$ cat config.mk
export PLATFORM = asap7
export DESIGN_NAME = oppm_decoder
export DESIGN_NICKNAME = d
export VERILOG_FILES = /design/src/rtl/oppm_decoder.sv
export SDC_FILE = /design/constraint.sdc
export NUM_CORES = 1
export LEC_CHECK = 0
export ABC_AREA = 1
export ABC_CLOCK_PERIOD_IN_PS = 200
export BUFFER_PORTS_ARGS = -buffer_cell BUFx3_ASAP7_75t_R
export CAP_MARGIN = 15
export CORE_MARGIN = 1
export CORE_UTILIZATION = 54
export CORNER = BC
export CTS_CLUSTER_DIAMETER = 40
export DETAILED_ROUTE_END_ITERATION = 6
export PLACE_DENSITY = 0.88
export SLEW_MARGIN = 20
export SYNTH_ARGS = -nofsm -noshare
export SYNTH_HDL_FRONTEND = slang
export SYNTH_SLANG_ARGS = --single-unit
$ cat constraint.sdc
# times in ps, capacitances in fF
create_clock -name clk -period 200 [get_ports clk]
set_input_delay 30 -clock clk [delete_from_list [all_inputs] [get_ports clk]]
set_output_delay 30 -clock clk [all_outputs]
set_load 0.5 [all_outputs]
$ cat src/rtl/oppm_decoder.sv
// oppm_decoder: receive-side OPPM decoder.
// Turns the sampled photodiode pulse stream into N_PKT-bit packets, one
// LOG2_M-bit symbol per SYM_CLKS-cycle window, and holds each packet on
// data_DEC/avail_DEC until the player consumes it.
// Optional feature: define OPPM_ERR_CNT_EN to add the saturating err_count
// output (number of error_DEC pulses since reset).
//
// Handshake: avail_DEC is the valid and read_DEC is the ready. A packet
// transfers in any cycle where both are high. avail_DEC then drops on the
// next cycle. data_DEC is stable for the whole time avail_DEC is high.
// read_DEC has no effect while avail_DEC is low.
module oppm_decoder #(
    parameter int N_PKT     = 48,
    parameter int LOG2_M    = 4,
    parameter int SLOT_CLKS = 4
) (
    input  logic             clk,
    input  logic             rst_n,
    input  logic             pulse_in,
    output logic [N_PKT-1:0] data_DEC,
    output logic             avail_DEC,
    output logic             error_DEC,
`ifdef OPPM_ERR_CNT_EN
    output logic [7:0]       err_count,
`endif
    input  logic             read_DEC
);

    localparam int M     = 1 << LOG2_M;
    localparam int N_SYM = N_PKT / LOG2_M;
    localparam int SUB_W = (SLOT_CLKS > 1) ? $clog2(SLOT_CLKS) : 1;
    localparam int SYM_W = (N_SYM > 1) ? $clog2(N_SYM) : 1;

    localparam logic [SUB_W-1:0]  SUB_LAST  = SUB_W'(SLOT_CLKS - 1);
    localparam logic [LOG2_M-1:0] SLOT_LAST = LOG2_M'(M - 1);
    localparam logic [SYM_W-1:0]  SYM_LAST  = SYM_W'(N_SYM - 1);

    if ((N_PKT % LOG2_M) != 0) begin : g_bad_n_pkt
        $error("oppm_decoder: N_PKT must be a multiple of LOG2_M");
    end
    if (SLOT_CLKS < 2) begin : g_bad_slot_clks
        $error("oppm_decoder: SLOT_CLKS must be at least 2");
    end

    typedef enum logic [2:0] {
        IDLE  = 3'd0,
        GUARD = 3'd1,
        SYM   = 3'd2,
        ERR   = 3'd3,
        HOLD  = 3'd4
    } state_t;

    state_t state;
    state_t next_state;

    logic s1, s2, s3;
    logic pulse_edge;

    logic [SUB_W-1:0]  sub;
    logic [LOG2_M-1:0] slot;
    logic [SYM_W-1:0]  sym_idx;
    logic              got;
    logic [LOG2_M-1:0] value;
    logic [N_PKT-1:0]  pkt;

    logic              win_last;
    logic              sym_last;
    logic [LOG2_M-1:0] cur_val;
    logic [N_PKT-1:0]  pkt_next;

    // Two-flop synchronizer plus one delay flop for rising-edge detection.
    always_ff @(posedge clk or negedge rst_n) begin
        if (!rst_n) begin
            s1 <= 1'b0;
            s2 <= 1'b0;
            s3 <= 1'b0;
        end else begin
            s1 <= pulse_in;
            s2 <= s1;
            s3 <= s2;
        end
    end

    assign pulse_edge = s2 & ~s3;

    // Window bookkeeping; an edge in the final cycle of a window is its own value.
    always_comb begin
        win_last = (slot == SLOT_LAST) && (sub == SUB_LAST);
        sym_last = (sym_idx == SYM_LAST);
        cur_val  = got ? value : slot;
        pkt_next = (pkt << LOG2_M) | N_PKT'(cur_val);
    end

    // State register.
    always_ff @(posedge clk or negedge rst_n) begin
        if (!rst_n) begin
            state <= IDLE;
        end else begin
            state <= next_state;
        end
    end

    // Next-state logic: framing checks and the hold/consume handshake.
    always_comb begin
        next_state = state;
        case (state)
            IDLE: begin
                if (pulse_edge) next_state = GUARD;
            end
            GUARD: begin
                if (pulse_edge)    next_state = ERR;
                else if (win_last) next_state = SYM;
            end
            SYM: begin
                if (pulse_edge && got)                    next_state = ERR;
                else if (win_last && !got && !pulse_edge) next_state = ERR;
                else if (win_last && sym_last)            next_state = HOLD;
            end
            ERR: begin
                next_state = IDLE;
            end
            HOLD: begin
                if (read_DEC) next_state = IDLE;
            end
            default: begin
                next_state = IDLE;
            end
        endcase
    end

    // Moore outputs: the two flags come from disjoint states, so they never overlap.
    always_comb begin
        avail_DEC = (state == HOLD);
        error_DEC = (state == ERR);
    end

    // Slot timing and symbol capture; the preamble clears everything.
    always_ff @(posedge clk or negedge rst_n) begin
        if (!rst_n) begin
            sub     <= '0;
            slot    <= '0;
            sym_idx <= '0;
            got     <= 1'b0;
            value   <= '0;
            pkt     <= '0;
        end else begin
            case (state)
                IDLE: begin
                    if (pulse_edge) begin
                        // The preamble cycle is offset 0, so the next cycle is offset 1.
                        sub     <= SUB_W'(1);
                        slot    <= '0;
                        sym_idx <= '0;
                        got     <= 1'b0;
                        value   <= '0;
                        pkt     <= '0;
                    end
                end
                GUARD, SYM: begin
                    if (sub == SUB_LAST) begin
                        sub  <= '0;
                        slot <= slot + 1'b1;
                    end else begin
                        sub <= sub + 1'b1;
                    end
                    if (state == SYM) begin
                        if (win_last) begin
                            got     <= 1'b0;
                            pkt     <= pkt_next;
                            sym_idx <= sym_idx + 1'b1;
                        end else if (pulse_edge && !got) begin
                            got   <= 1'b1;
                            value <= slot;
                        end
                    end
                end
                default: begin
                end
            endcase
        end
    end

    // Output packet register: loaded only when a complete frame enters HOLD.
    always_ff @(posedge clk or negedge rst_n) begin
        if (!rst_n) begin
            data_DEC <= '0;
        end else if ((state == SYM) && (next_state == HOLD)) begin
            data_DEC <= pkt_next;
        end
    end

`ifdef OPPM_ERR_CNT_EN
    // Saturating count of error pulses, bumped during the ERR cycle.
    always_ff @(posedge clk or negedge rst_n) begin
        if (!rst_n) begin
            err_count <= 8'd0;
        end else if ((state == ERR) && (err_count != 8'hFF)) begin
            err_count <= err_count + 8'd1;
        end
    end
`endif

endmodule

-- After elaboration in Yosys (flattened, before gate mapping)
Cells that the tools add are included.
- input bits: 4
- register bits after elaboration: 113
- bitwise logic cells: 3
- mux-type cells: 31
- equal/unequal tests: 15
- reduce and logical (&&, ||, !) cells: 17
- add/subtract/negate cells: 3
- operator list (kind ; number):
    $mux 44 ; 3
    $pmux 44 s2 ; 1
    $or 48x4->48 ; 1
    $mux 4 ; 8
    $pmux 4 s2 ; 3
    $mux 3 ; 7
    $ne 2x2->1 const B ; 6
    $pmux 3 s4 ; 1
    $add 4x1->4 const B ; 2
    $eq 4x4->1 const B ; 2
    $reduce_and 4->1 ; 2
    $logic_and 1x1->1 ; 7
    $eq 3x2->1 const B ; 2
    $eq 3x3->1 const B ; 2
    $reduce_and 5->1 ; 1
    $mux 1 ; 4
    $mux 2 ; 2
    $pmux 2 s2 ; 1
    $eq 3x1->1 const B ; 1
    $logic_not 3->1 ; 1
    $ne 3x3->1 const B ; 1
    $reduce_and 3->1 ; 1
    $add 2x1->2 const B ; 1
    $eq 2x2->1 const B ; 1
    7 further kinds ; 8

-- Depth between registers and ports, before layout
Gate-level depths: netlist (run 1).
- depth in word-level cells: 9
- mapped depth: 9
- depth with buffers taken out: 7

-- Worst setup path before layout (run 1)
Ideal clock, no wire load.
- path kind: register -> register
- start point: register state[1]
- end point: register data_DEC[10]
- buffers on the path: 2
- setup time: 15.3 ps
- data arrival time: 207.9 ps
- slack: -23.1 ps
- clock period less this slack: 223.1 ps
- required time: 184.7 ps
- stages on the path, launching flop included: 9
- cells stage by stage: DFFASRHQNx1 INVx1 NAND3x2 NOR2x1 OAI21x1 BUFx2 BUFx2 OAI21x1 OAI21x1
- longest elaborated chain between the ends: 6
- elaborated cells between the ends (all ways): 14
- those cells by class: eq/ne: 4; mux: 8; reduce/logical: 2
- RTL lines (element ; RTL line ; source):
    start, declared ; 53 ; state_t state;
    start signal, assigned ; 99 ; state <= next_state;
    $mux 3 ; 117 ; else if (win_last && sym_last) next_state = HOLD;
    $mux 3 ; 116 ; else if (win_last && !got && !pulse_edge) next_state = ERR;
    $mux 3 ; 115 ; if (pulse_edge && got) next_state = ERR;
    $pmux 3 s4 ; 106 ; case (state)
    $eq 3x3->1 ; 187 ; end else if ((state == SYM) && (next_state == HOLD)) begin
    $logic_and 1x1->1 * ; 187 ;
    end signal, assigned ; 188 ; data_DEC <= pkt_next;
    end, declared ; 20 ; output logic [N_PKT-1:0] data_DEC,
Mark *: on every way between the ends. The rest lies on a longest branch, timed or not.
A chain may end at the register's enable or synchronous reset.

-- Final worst setup path (run 1)
- start point: register state[0]
- end point: output error_DEC
- longest elaborated chain between the ends: 1
- RTL lines (element ; RTL line ; source):
    $eq 3x2->1 ; 134 ; error_DEC = (state == ERR);
    end, declared ; 22 ; output logic error_DEC,
No other way between the ends.

==> results.sh, run 1 <==
export IMPL_status="complete, no violations"
export IMPL_wl_per_cell_um=1.70
export IMPL_tightest_slew_ps=95.8
export IMPL_ant_nets=0
export IMPL_synth_comb_area_leader="compound AO/OA/AOI/OAI gates"
export IMPL_via_per_inst=6.28
export IMPL_final_cells=911
export IMPL_critPathKind="reg -> out"
export IMPL_io_buffers=53
export IMPL_cts_root_buf="BUFx4"
export IMPL_skew_ps=5.19
export IMPL_fin_tns_setup_ps=0
export IMPL_drc=0
export IMPL_dieArea_um2=213
export IMPL_vias=5724
export IMPL_netlist_area_leader_share=0.500
export IMPL_die_x_um=14.6
export IMPL_final_nets=810
export IMPL_worst_slack_ps=3.40
export IMPL_num_antenna_cells=0
export IMPL_grtUsageTotal=0.0923
export IMPL_critPathMaxFanout=3
export IMPL_fin_area_um2=107
export IMPL_grt_pass1_vias=5423
export IMPL_io_pins=54
export IMPL_fmax_mhz=5090
export IMPL_slew_headroom=0.701
export IMPL_worstPathArrival_ps=167
export IMPL_routed_wl_um=1550
export IMPL_grt_pass1_wl_um=2540
export IMPL_htree_num_levels=4
export IMPL_p_int_mw=1.75
export IMPL_combPwrFrac=0.402
export IMPL_synth_avg_cell_area_um2=0.143
export IMPL_cap_violations=0
export IMPL_worst_setup_path_end_kind="output pin"
export IMPL_finalMaxSlewViolations=0
export IMPL_vdd_drop_max_uv=10200
export IMPL_ys_types=24
export IMPL_cts_made_buffers=17
export IMPL_synthAdderAreaFrac=0
export IMPL_area_growth_pct=25.5
export IMPL_synthFlopType="DFFASRHQNx1"
export IMPL_p_per_area_nw_per_um2=27700
export IMPL_clock_sinks=113
export IMPL_synth_area_leaders="DFFASRHQNx1, OAI21x1, NAND2x1, INVx1, BUFx2"
export IMPL_synth_warnings=1
export IMPL_power_leakage_nw=57.7
export IMPL_crit_required_ps=170
export IMPL_synth_compound_area_frac=0.247
export IMPL_placed_cell_area_um2=100
export IMPL_grt_max_degree=55
export IMPL_place_gp_congestion=0.549
export IMPL_hold_class="in -> async"
export IMPL_yosys_area_share_simple=0.157
export IMPL_overflow=0
export IMPL_yosysMostFrequentCell="OAI21x1"
export IMPL_ys_async_sr_fraction=1.00
export IMPL_start_util=0.550
export IMPL_core_area_um2=156
export IMPL_synth_top_cell_by_area="DFFASRHQNx1"
export IMPL_synth_seq_area_share=0.500
export IMPL_swShare=0.412
export IMPL_placed_cells=861
export IMPL_clk_latency_ps=63
export IMPL_clkSlewWorstSetupHoldPaths_ps=11
export IMPL_power_mw=2.98
export IMPL_place_ws_ps=2.71
export IMPL_p_seq_frac=0.246
export IMPL_finalSetupViolCount=0
export IMPL_hpwl_um=1110
export IMPL_synth_seq_cells=113
export IMPL_synth_common_cells="OAI21x1, INVx1, NAND2x1, DFFASRHQNx1, BUFx2"
export IMPL_layout_drive_gt1_share=0.206
export IMPL_cts_tree="built"
export IMPL_synthXorXnorAreaFrac=0.00749
export IMPL_syn_inst=597
export IMPL_power_frac_clock=0.352
export IMPL_syn_area_um2=85.6
export IMPL_rows=46
export IMPL_clock_path_buffers=2
export IMPL_fin_crit_sh=0.983
export IMPL_rsz0062_at_grt="yes"
export IMPL_hold_viol=0
export IMPL_startpoint_type="flop"
export IMPL_drt_iter0_markers=135
export IMPL_power_switching_mw=1.23
export IMPL_final_min_clock_period_ps=197
export IMPL_drt_pass1_iter_count=4
export IMPL_die_h_um=14.6
[path summary, 6_finish.rpt]
kind                       slack, ps            to  depth (start not counted)      from
hold reg to reg                   32            s2                          1        s1
hold / removal                     5  data_DEC[35]                          4     rst_n
max in group asynchronous        156        sub[1]                          4     rst_n
setup reg to reg                   4  data_DEC[42]                          8        s3
setup / recovery                   3     error_DEC                          4  state[0]
min in group clk                   7      state[2]                          5  read_DEC
[sequential cells by signal, indices dropped and copies added, names as in the netlist, 2 cells and up]
| signal | flops |
|---|---|
| data_DEC | 48 |
| value | 4 |
| slot | 4 |
| pkt | 44 |
| state | 3 |
| sub | 2 |
| sym_idx | 4 |
[cell type report]
type | instances | area [um^2]
tie cells | 113 | 4.94
flip-flops and latches | 113 | 42.8
inverters | 116 | 5.10
clock buffers | 25 | 4.80
clock inverters | 7 | 0.525
well taps | 92 | 2.68
fillers | 671 | 48.1
repair buffers | 111 | 11.2
multi-input cells | 334 | 35.4
[layer usage]
metal	track usage	routed length, um	up-vias
M7	0	0	-
M6	0	0	0
M5	0.0281	39	0
M4	0.0264	144	54
M3	0.199	858	316
M2	0.197	507	3201
M1	-	-	2153
[layout by cell type, fill, tap and decap left out, types with 2 or more instances in the layout]
master and instances:
NOR3x1 4, NAND2x2 5, INVx1 114, BUFx3 78, BUFx2 11, TIEHIx1 113, INVx2 2, BUFx4f 2
DFFASRHQNx1 113, BUFx8 2, BUFx6f 19, NAND2x1 110, OA21x2 7, XOR2x2 4, AOI21x1 4, OAI21x1 161
BUFx10 18, AND2x2 5, AO21x1 10, AND3x1 2, NOR2x1 15, BUFx12 4, INVx3 6
[stage by stage]
| step | util | hold slack, ps |
|---|---|---|
| final | 0.691 | 4.97 |
| after detailed placement | 0.644 | 30.3 |
| after global placement | 0.644 | 30.3 |
| after CTS | 0.683 | 1.21 |
| after global routing | 0.691 | 4.89 |
| after floorplan | - | 13.1 |
[cell families after synthesis]
logic type | after synthesis
other | 1
buffers and inverters | 149
and+or+nand+nor | 146
AOI/OAI and AO/OA | 184
xor gates and xnor gates | 4
DFF | 113
[critical path, cell delays in order (launching register included)]
cell and delay [ps]:
DFFASRHQNx1 48, INVx2 12, BUFx3 15, AND3x1 17
BUFx3 13
[power groups by stage]
stage / logic (mW) / registers, mW / clock network (mW)
floorplan: 0.945 / 0.736 / 0
global placement: 1.13 / 0.744 / 0
detailed placement: 1.15 / 0.746 / 0
CTS: 1.16 / 0.736 / 1.05
global route: 1.24 / 0.738 / 1.08
finish: 1.20 / 0.733 / 1.05
[repair_timing]
item / 4_1_cts / 5_1_grt
setup buffers: 1 / 6
resized for setup: 1 / 11
pin swaps: 0 / 6
hold endpoints to repair: 29 / 1
hold buffers: 8 / 1
gates cloned: 0 / 2
setup endpoints to repair: 5 / 73
Note: power is estimated with default switching activity, not from simulation.
==> run 2: changes to the inputs <==
--- a/config.mk
+++ b/config.mk
@@ -6,15 +6,15 @@
 export NUM_CORES = 1
 export LEC_CHECK = 0
 export ABC_AREA = 1
-export ABC_CLOCK_PERIOD_IN_PS = 200
+export ABC_CLOCK_PERIOD_IN_PS = 240
 export BUFFER_PORTS_ARGS = -buffer_cell BUFx3_ASAP7_75t_R
 export CAP_MARGIN = 15
 export CORE_MARGIN = 1
-export CORE_UTILIZATION = 54
+export CORE_UTILIZATION = 65
 export CORNER = BC
 export CTS_CLUSTER_DIAMETER = 40
 export DETAILED_ROUTE_END_ITERATION = 6
-export PLACE_DENSITY = 0.88
+export PLACE_DENSITY = 0.95
 export SLEW_MARGIN = 20
 export SYNTH_ARGS = -nofsm -noshare
 export SYNTH_HDL_FRONTEND = slang
==> constraint.sdc (replaced) <==
# times in ps, capacitances in fF
create_clock -name clk -period 240 [get_ports clk]
set_input_delay 36 -clock clk [delete_from_list [all_inputs] [get_ports clk]]
set_output_delay 36 -clock clk [all_outputs]
set_load 0.5 [all_outputs]
==> results.sh, run 2 (synthesis results as in run 1) <==
export IMPL_status="complete, no violations"
export IMPL_fmax_mhz=4240
export IMPL_vias=5639
export IMPL_clock_sinks=113
export IMPL_routed_wl_um=1510
export IMPL_area_growth_pct=22.0
export IMPL_fin_crit_sh=0.982
export IMPL_cts_root_buf="BUFx4"
export IMPL_grtUsageTotal=0.111
export IMPL_worstPathArrival_ps=289
export IMPL_cap_violations=0
export IMPL_fin_area_um2=104
export IMPL_final_min_clock_period_ps=236
export IMPL_placed_cell_area_um2=98.2
export IMPL_combPwrFrac=0.374
export IMPL_reg_top3="data_DEC: 48 flops, pkt: 44 flops"
export IMPL_tightest_slew_ps=135
export IMPL_core_area_um2=130
export IMPL_critPathKind="reg -> reg"
export IMPL_die_h_um=13.5
export IMPL_cts_made_buffers=17
export IMPL_crit_required_ps=293
export IMPL_p_per_area_nw_per_um2=23400
export IMPL_rrSetupSlack_ps=4
export IMPL_drt_pass1_iter_count=3
export IMPL_hold_viol=0
export IMPL_grt_max_degree=43
export IMPL_power_switching_mw=0.978
export IMPL_p_seq_frac=0.252
export IMPL_power_mw=2.44
export IMPL_rr_worst_depth=7
export IMPL_grt_pass1_wl_um=2590
export IMPL_p_int_mw=1.46
export IMPL_worst_setup_path_end_kind="flop"
export IMPL_ant_nets=0
export IMPL_clkSlewWorstSetupHoldPaths_ps=10
export IMPL_r2r_end="pkt[24]"
export IMPL_placed_cells=836
export IMPL_dieArea_um2=182
export IMPL_io_pins=54
export IMPL_via_per_inst=6.44
export IMPL_final_nets=784
export IMPL_final_common_cell="OAI21x1"
export IMPL_worst_slack_ps=4.38
export IMPL_rsz0062_at_grt="no"
export IMPL_final_cells=876
export IMPL_start_util=0.660
export IMPL_num_antenna_cells=0
export IMPL_clk_latency_ps=63
export IMPL_overflow=0
export IMPL_drt_iter0_markers=108
export IMPL_reg2reg_from="state[2]"
export IMPL_swShare=0.401
export IMPL_clock_path_buffers=2
export IMPL_wl_per_cell_um=1.73
export IMPL_final_cell_mix="OAI21x1, INVx1, DFFASRHQNx1, TIEHIx1, NAND2x1"
export IMPL_power_frac_clock=0.374
export IMPL_regMostFlops="data_DEC"
export IMPL_holdWs_ps=3.80
export IMPL_largest_reg_flops=48
export IMPL_place_gp_congestion=0.529
export IMPL_drc=0
export IMPL_critPathMaxFanout=36
export IMPL_htree_num_levels=4
export IMPL_rows=42
export IMPL_startpoint_type="flop"
export IMPL_fin_tns_setup_ps=0
export IMPL_finalMaxSlewViolations=0
export IMPL_grt_pass1_vias=5388
export IMPL_hpwl_um=1080
export IMPL_vdd_drop_max_uv=9140
export IMPL_io_buffers=53
export IMPL_place_ws_ps=15.5
export IMPL_layout_drive_gt1_share=0.176
export IMPL_power_leakage_nw=53.5
export IMPL_slew_headroom=0.579
export IMPL_skew_ps=6.17
export IMPL_die_x_um=13.5
export IMPL_hold_class="in -> async"
export IMPL_finalSetupViolCount=0
export IMPL_post_route_util=0.804
export IMPL_cts_tree="built"
-- run 2: cell count changes in the layout (fill, tap and decap cells not counted), moves of 2 or more --
cell     change
BUFx10       -2
BUFx6f      -10
INVx3        -5
BUFx8        +2
BUFx3       -11
BUFx4f       -2
NAND2x1      +2
NAND2x2      -2
-- run 2: repair_timing --
item                                    CTS  global route
endpoints found under the hold margin    43             1
hold buffers                              7             1
setup buffers                             0             1
endpoints found under the setup margin    0            15
resized for setup                         0             0
-- run 2: power groups by stage --
| stage | sequential, mW | clock (mW) | combinational (mW) |
|---|---|---|---|
| after floorplan | 0.613 | 0 | 0.769 |
| after global placement | 0.620 | 0 | 0.886 |
| after CTS | 0.614 | 0.917 | 0.910 |
| after detailed placement | 0.622 | 0 | 0.903 |
| after global routing | 0.618 | 0.943 | 0.951 |
| final | 0.614 | 0.914 | 0.912 |
-- run 2: how the worst max path moves through the flow --
stage	end	cells after the start	from
CTS	pkt[10]	7	state[2]
global placement	pkt[10]	7	state[2]
finish	pkt[24]	7	state[2]
floorplan	data_DEC[10]	8	state[1]
global route	pkt[10]	7	state[2]
detailed placement	pkt[12]	7	state[2]
-- run 2: layout make-up --
type / count / area, um^2
Clock inverter: 1 / 0.0729
Sequential cell: 113 / 42.8
Tap cell: 84 / 2.45
Multi-Input combinational cell: 334 / 35.3
Fill cell: 495 / 25.4
Timing Repair Buffer: 85 / 8.19
Clock buffer: 30 / 5.53
Tie cell: 113 / 4.94
Inverter: 116 / 5.09
-- run 2: critical path, stage by stage, from the launching register on --
cell	delay, ps
DFFASRHQNx1	55
NAND3x2	22
INVx1	12
NAND2x1	27
NAND2x2	28
BUFx24	31
NAND2x1	20
OAI21x1	11
-- run 2: metal layers --
metal / global-route usage / wire length (um)
M5: 0.0305 / 39
M6: 0 / 0
M3: 0.241 / 840
M2: 0.239 / 483
M7: 0 / 0
M4: 0.0340 / 149
==> run 3: changes to the inputs <==
--- a/config.mk
+++ b/config.mk
@@ -9,7 +9,7 @@
 export ABC_CLOCK_PERIOD_IN_PS = 240
 export BUFFER_PORTS_ARGS = -buffer_cell BUFx3_ASAP7_75t_R
 export CAP_MARGIN = 15
-export CORE_MARGIN = 1
+export CORE_MARGIN = 1.2
 export CORE_UTILIZATION = 65
 export CORNER = BC
 export CTS_CLUSTER_DIAMETER = 40
==> results.sh, run 3 (synthesis results as in run 1) <==
export IMPL_clock_path_buffers=2
export IMPL_slew_headroom=0.688
export IMPL_routed_wl_um=1610
export IMPL_power_leakage_nw=52.9
export IMPL_drc=0
export IMPL_overflow=0
export IMPL_cpLargestDelayFamily="simple AND/OR/NAND/NOR gates"
export IMPL_critPathMaxFanout=40
export IMPL_clk_latency_ps=63
export IMPL_hold_start="read_DEC"
export IMPL_status="complete, no violations"
export IMPL_cap_violations=0
export IMPL_regMostFlops="data_DEC"
export IMPL_largest_reg_flops=48
export IMPL_wl_per_cell_um=1.84
export IMPL_final_cells=873
export IMPL_die_h_um=13.9
export IMPL_dieArea_um2=193
export IMPL_worst_setup_path_end_kind="flop"
export IMPL_grt_max_degree=46
export IMPL_cts_made_buffers=17
export IMPL_vdd_drop_max_uv=11100
export IMPL_drt_pass1_iter_count=4
export IMPL_finalSetupViolCount=0
export IMPL_placed_cells=833
export IMPL_grtUsageTotal=0.108
export IMPL_hold_viol=0
export IMPL_hold_class="in -> reg"
export IMPL_place_ws_ps=18.0
export IMPL_rows=41
export IMPL_rsz0062_at_grt="no"
export IMPL_reg_top3="data_DEC: 48 flops, pkt: 44 flops"
export IMPL_multi_input_area_um2=35.4
export IMPL_worst_slack_ps=1.91
export IMPL_fmax_mhz=4200
export IMPL_io_pins=54
export IMPL_final_common_cell="OAI21x1"
export IMPL_crit_required_ps=286
export IMPL_finalMaxSlewViolations=0
export IMPL_critPathBufInv=2
export IMPL_io_buffers=53
export IMPL_final_cell_mix="OAI21x1, INVx1, DFFASRHQNx1, TIEHIx1, NAND2x1"
export IMPL_hpwl_um=1070
export IMPL_worstPathArrival_ps=284
export IMPL_p_per_area_nw_per_um2=23100
export IMPL_startpoint_type="flop"
export IMPL_final_nets=782
export IMPL_nFillCells=449
export IMPL_via_per_inst=6.61
export IMPL_cts_root_buf="BUFx4"
export IMPL_vias=5767
export IMPL_grt_pass1_wl_um=2700
export IMPL_fin_tns_setup_ps=0
export IMPL_wl_m2_um=505
export IMPL_core_area_um2=126
export IMPL_htree_num_levels=4
export IMPL_start_util=0.679
export IMPL_cts_tree="built"
export IMPL_cp_slowest_stage_delay_ps=55
export IMPL_dr_wl_m3_um=885
export IMPL_grt_pass1_vias=5392
export IMPL_holdWs_ps=2.14
export IMPL_fin_crit_sh=0.992
export IMPL_drt_iter0_markers=200
export IMPL_critPathKind="reg -> reg"
export IMPL_startpoint="state[0]"
export IMPL_skew_ps=5.91
export IMPL_path_cells="INVx1 > NAND3x1 > NAND2x2 > BUFx6f > NAND2x1 > OAI21x1"
export IMPL_post_route_util=0.824
export IMPL_final_min_clock_period_ps=238
export IMPL_ant_nets=0
export IMPL_reg2reg_from="state[0]"
export IMPL_die_x_um=13.9
export IMPL_clkSlewWorstSetupHoldPaths_ps=11
export IMPL_clock_sinks=113
export IMPL_worst_path_max_delay_cell="DFFASRHQNx1"
export IMPL_seqCellArea_um2=42.8
export IMPL_place_gp_congestion=0.545
export IMPL_wl_m4_um=172
export IMPL_num_antenna_cells=0
export IMPL_tightest_slew_ps=99.8
export IMPL_area_growth_pct=21.3
export IMPL_layout_drive_gt1_share=0.176
-- run 3: path summary, 6_finish.rpt --
check / end / slack (ps) / cells past startpoint
hold reg to reg: s2 / 33 / 1
hold / removal: state[2] / 2 / 4
max in group asynchronous: sym_idx[2] / 179 / 4
setup / recovery: pkt[32] / 2 / 6
setup reg to reg: pkt[32] / 2 / 6
min in group asynchronous: data_DEC[12] / 5 / 3
-- run 3: power by group --
| group | internal, mW | leakage, nW | switching, mW | total (mW) |
|---|---|---|---|---|
| Clock | 0.564 | 5.01 | 0.325 | 0.889 |
| Sequential | 0.547 | 11.4 | 0.0682 | 0.615 |
| Combinational | 0.260 | 36.5 | 0.639 | 0.899 |
-- run 3: routing by layer --
metal  vias to the layer above  global-route usage  part of all wire
M7                           -                   0                 0
M6                           0                   0                 0
M5                           0              0.0303             0.027
M4                          54              0.0266              0.11
M3                         451               0.235              0.55
M2                        3165               0.235              0.31
M1                        2097                   -                 -
-- run 3: cell type report --
type                            instances  share of cell area
Clock buffer                           23              0.0448
Clock inverter                          9             0.00758
Inverter                              116              0.0490
Multi-Input combinational cell        334               0.341
Sequential cell                       113               0.412
Tap cell                               82              0.0230
Tie cell                              113              0.0476
Timing Repair Buffer                   83              0.0751
-- run 3: what timing repair did --
item                                    CTS  global route
gates resized for setup                   0             1
endpoints found under the hold margin    33             0
setup buffers                             0             1
endpoints found under the setup margin    0            20
hold buffers                              7             0
-- run 3: tightest hold or removal path, cell delays in order --
cell and delay [ps]:
BUFx2 10, BUFx3 11, OR4x1 13, NAND2x1 6
-- run 3: stage by stage --
step | power, mW | area [um^2]
finish | 2.40 | 104
global route | 2.47 | 104
CTS | 2.39 | 104
detailed placement | 1.49 | 97.8
global placement | 1.47 | 97.8
floorplan | 1.38 | 90.5
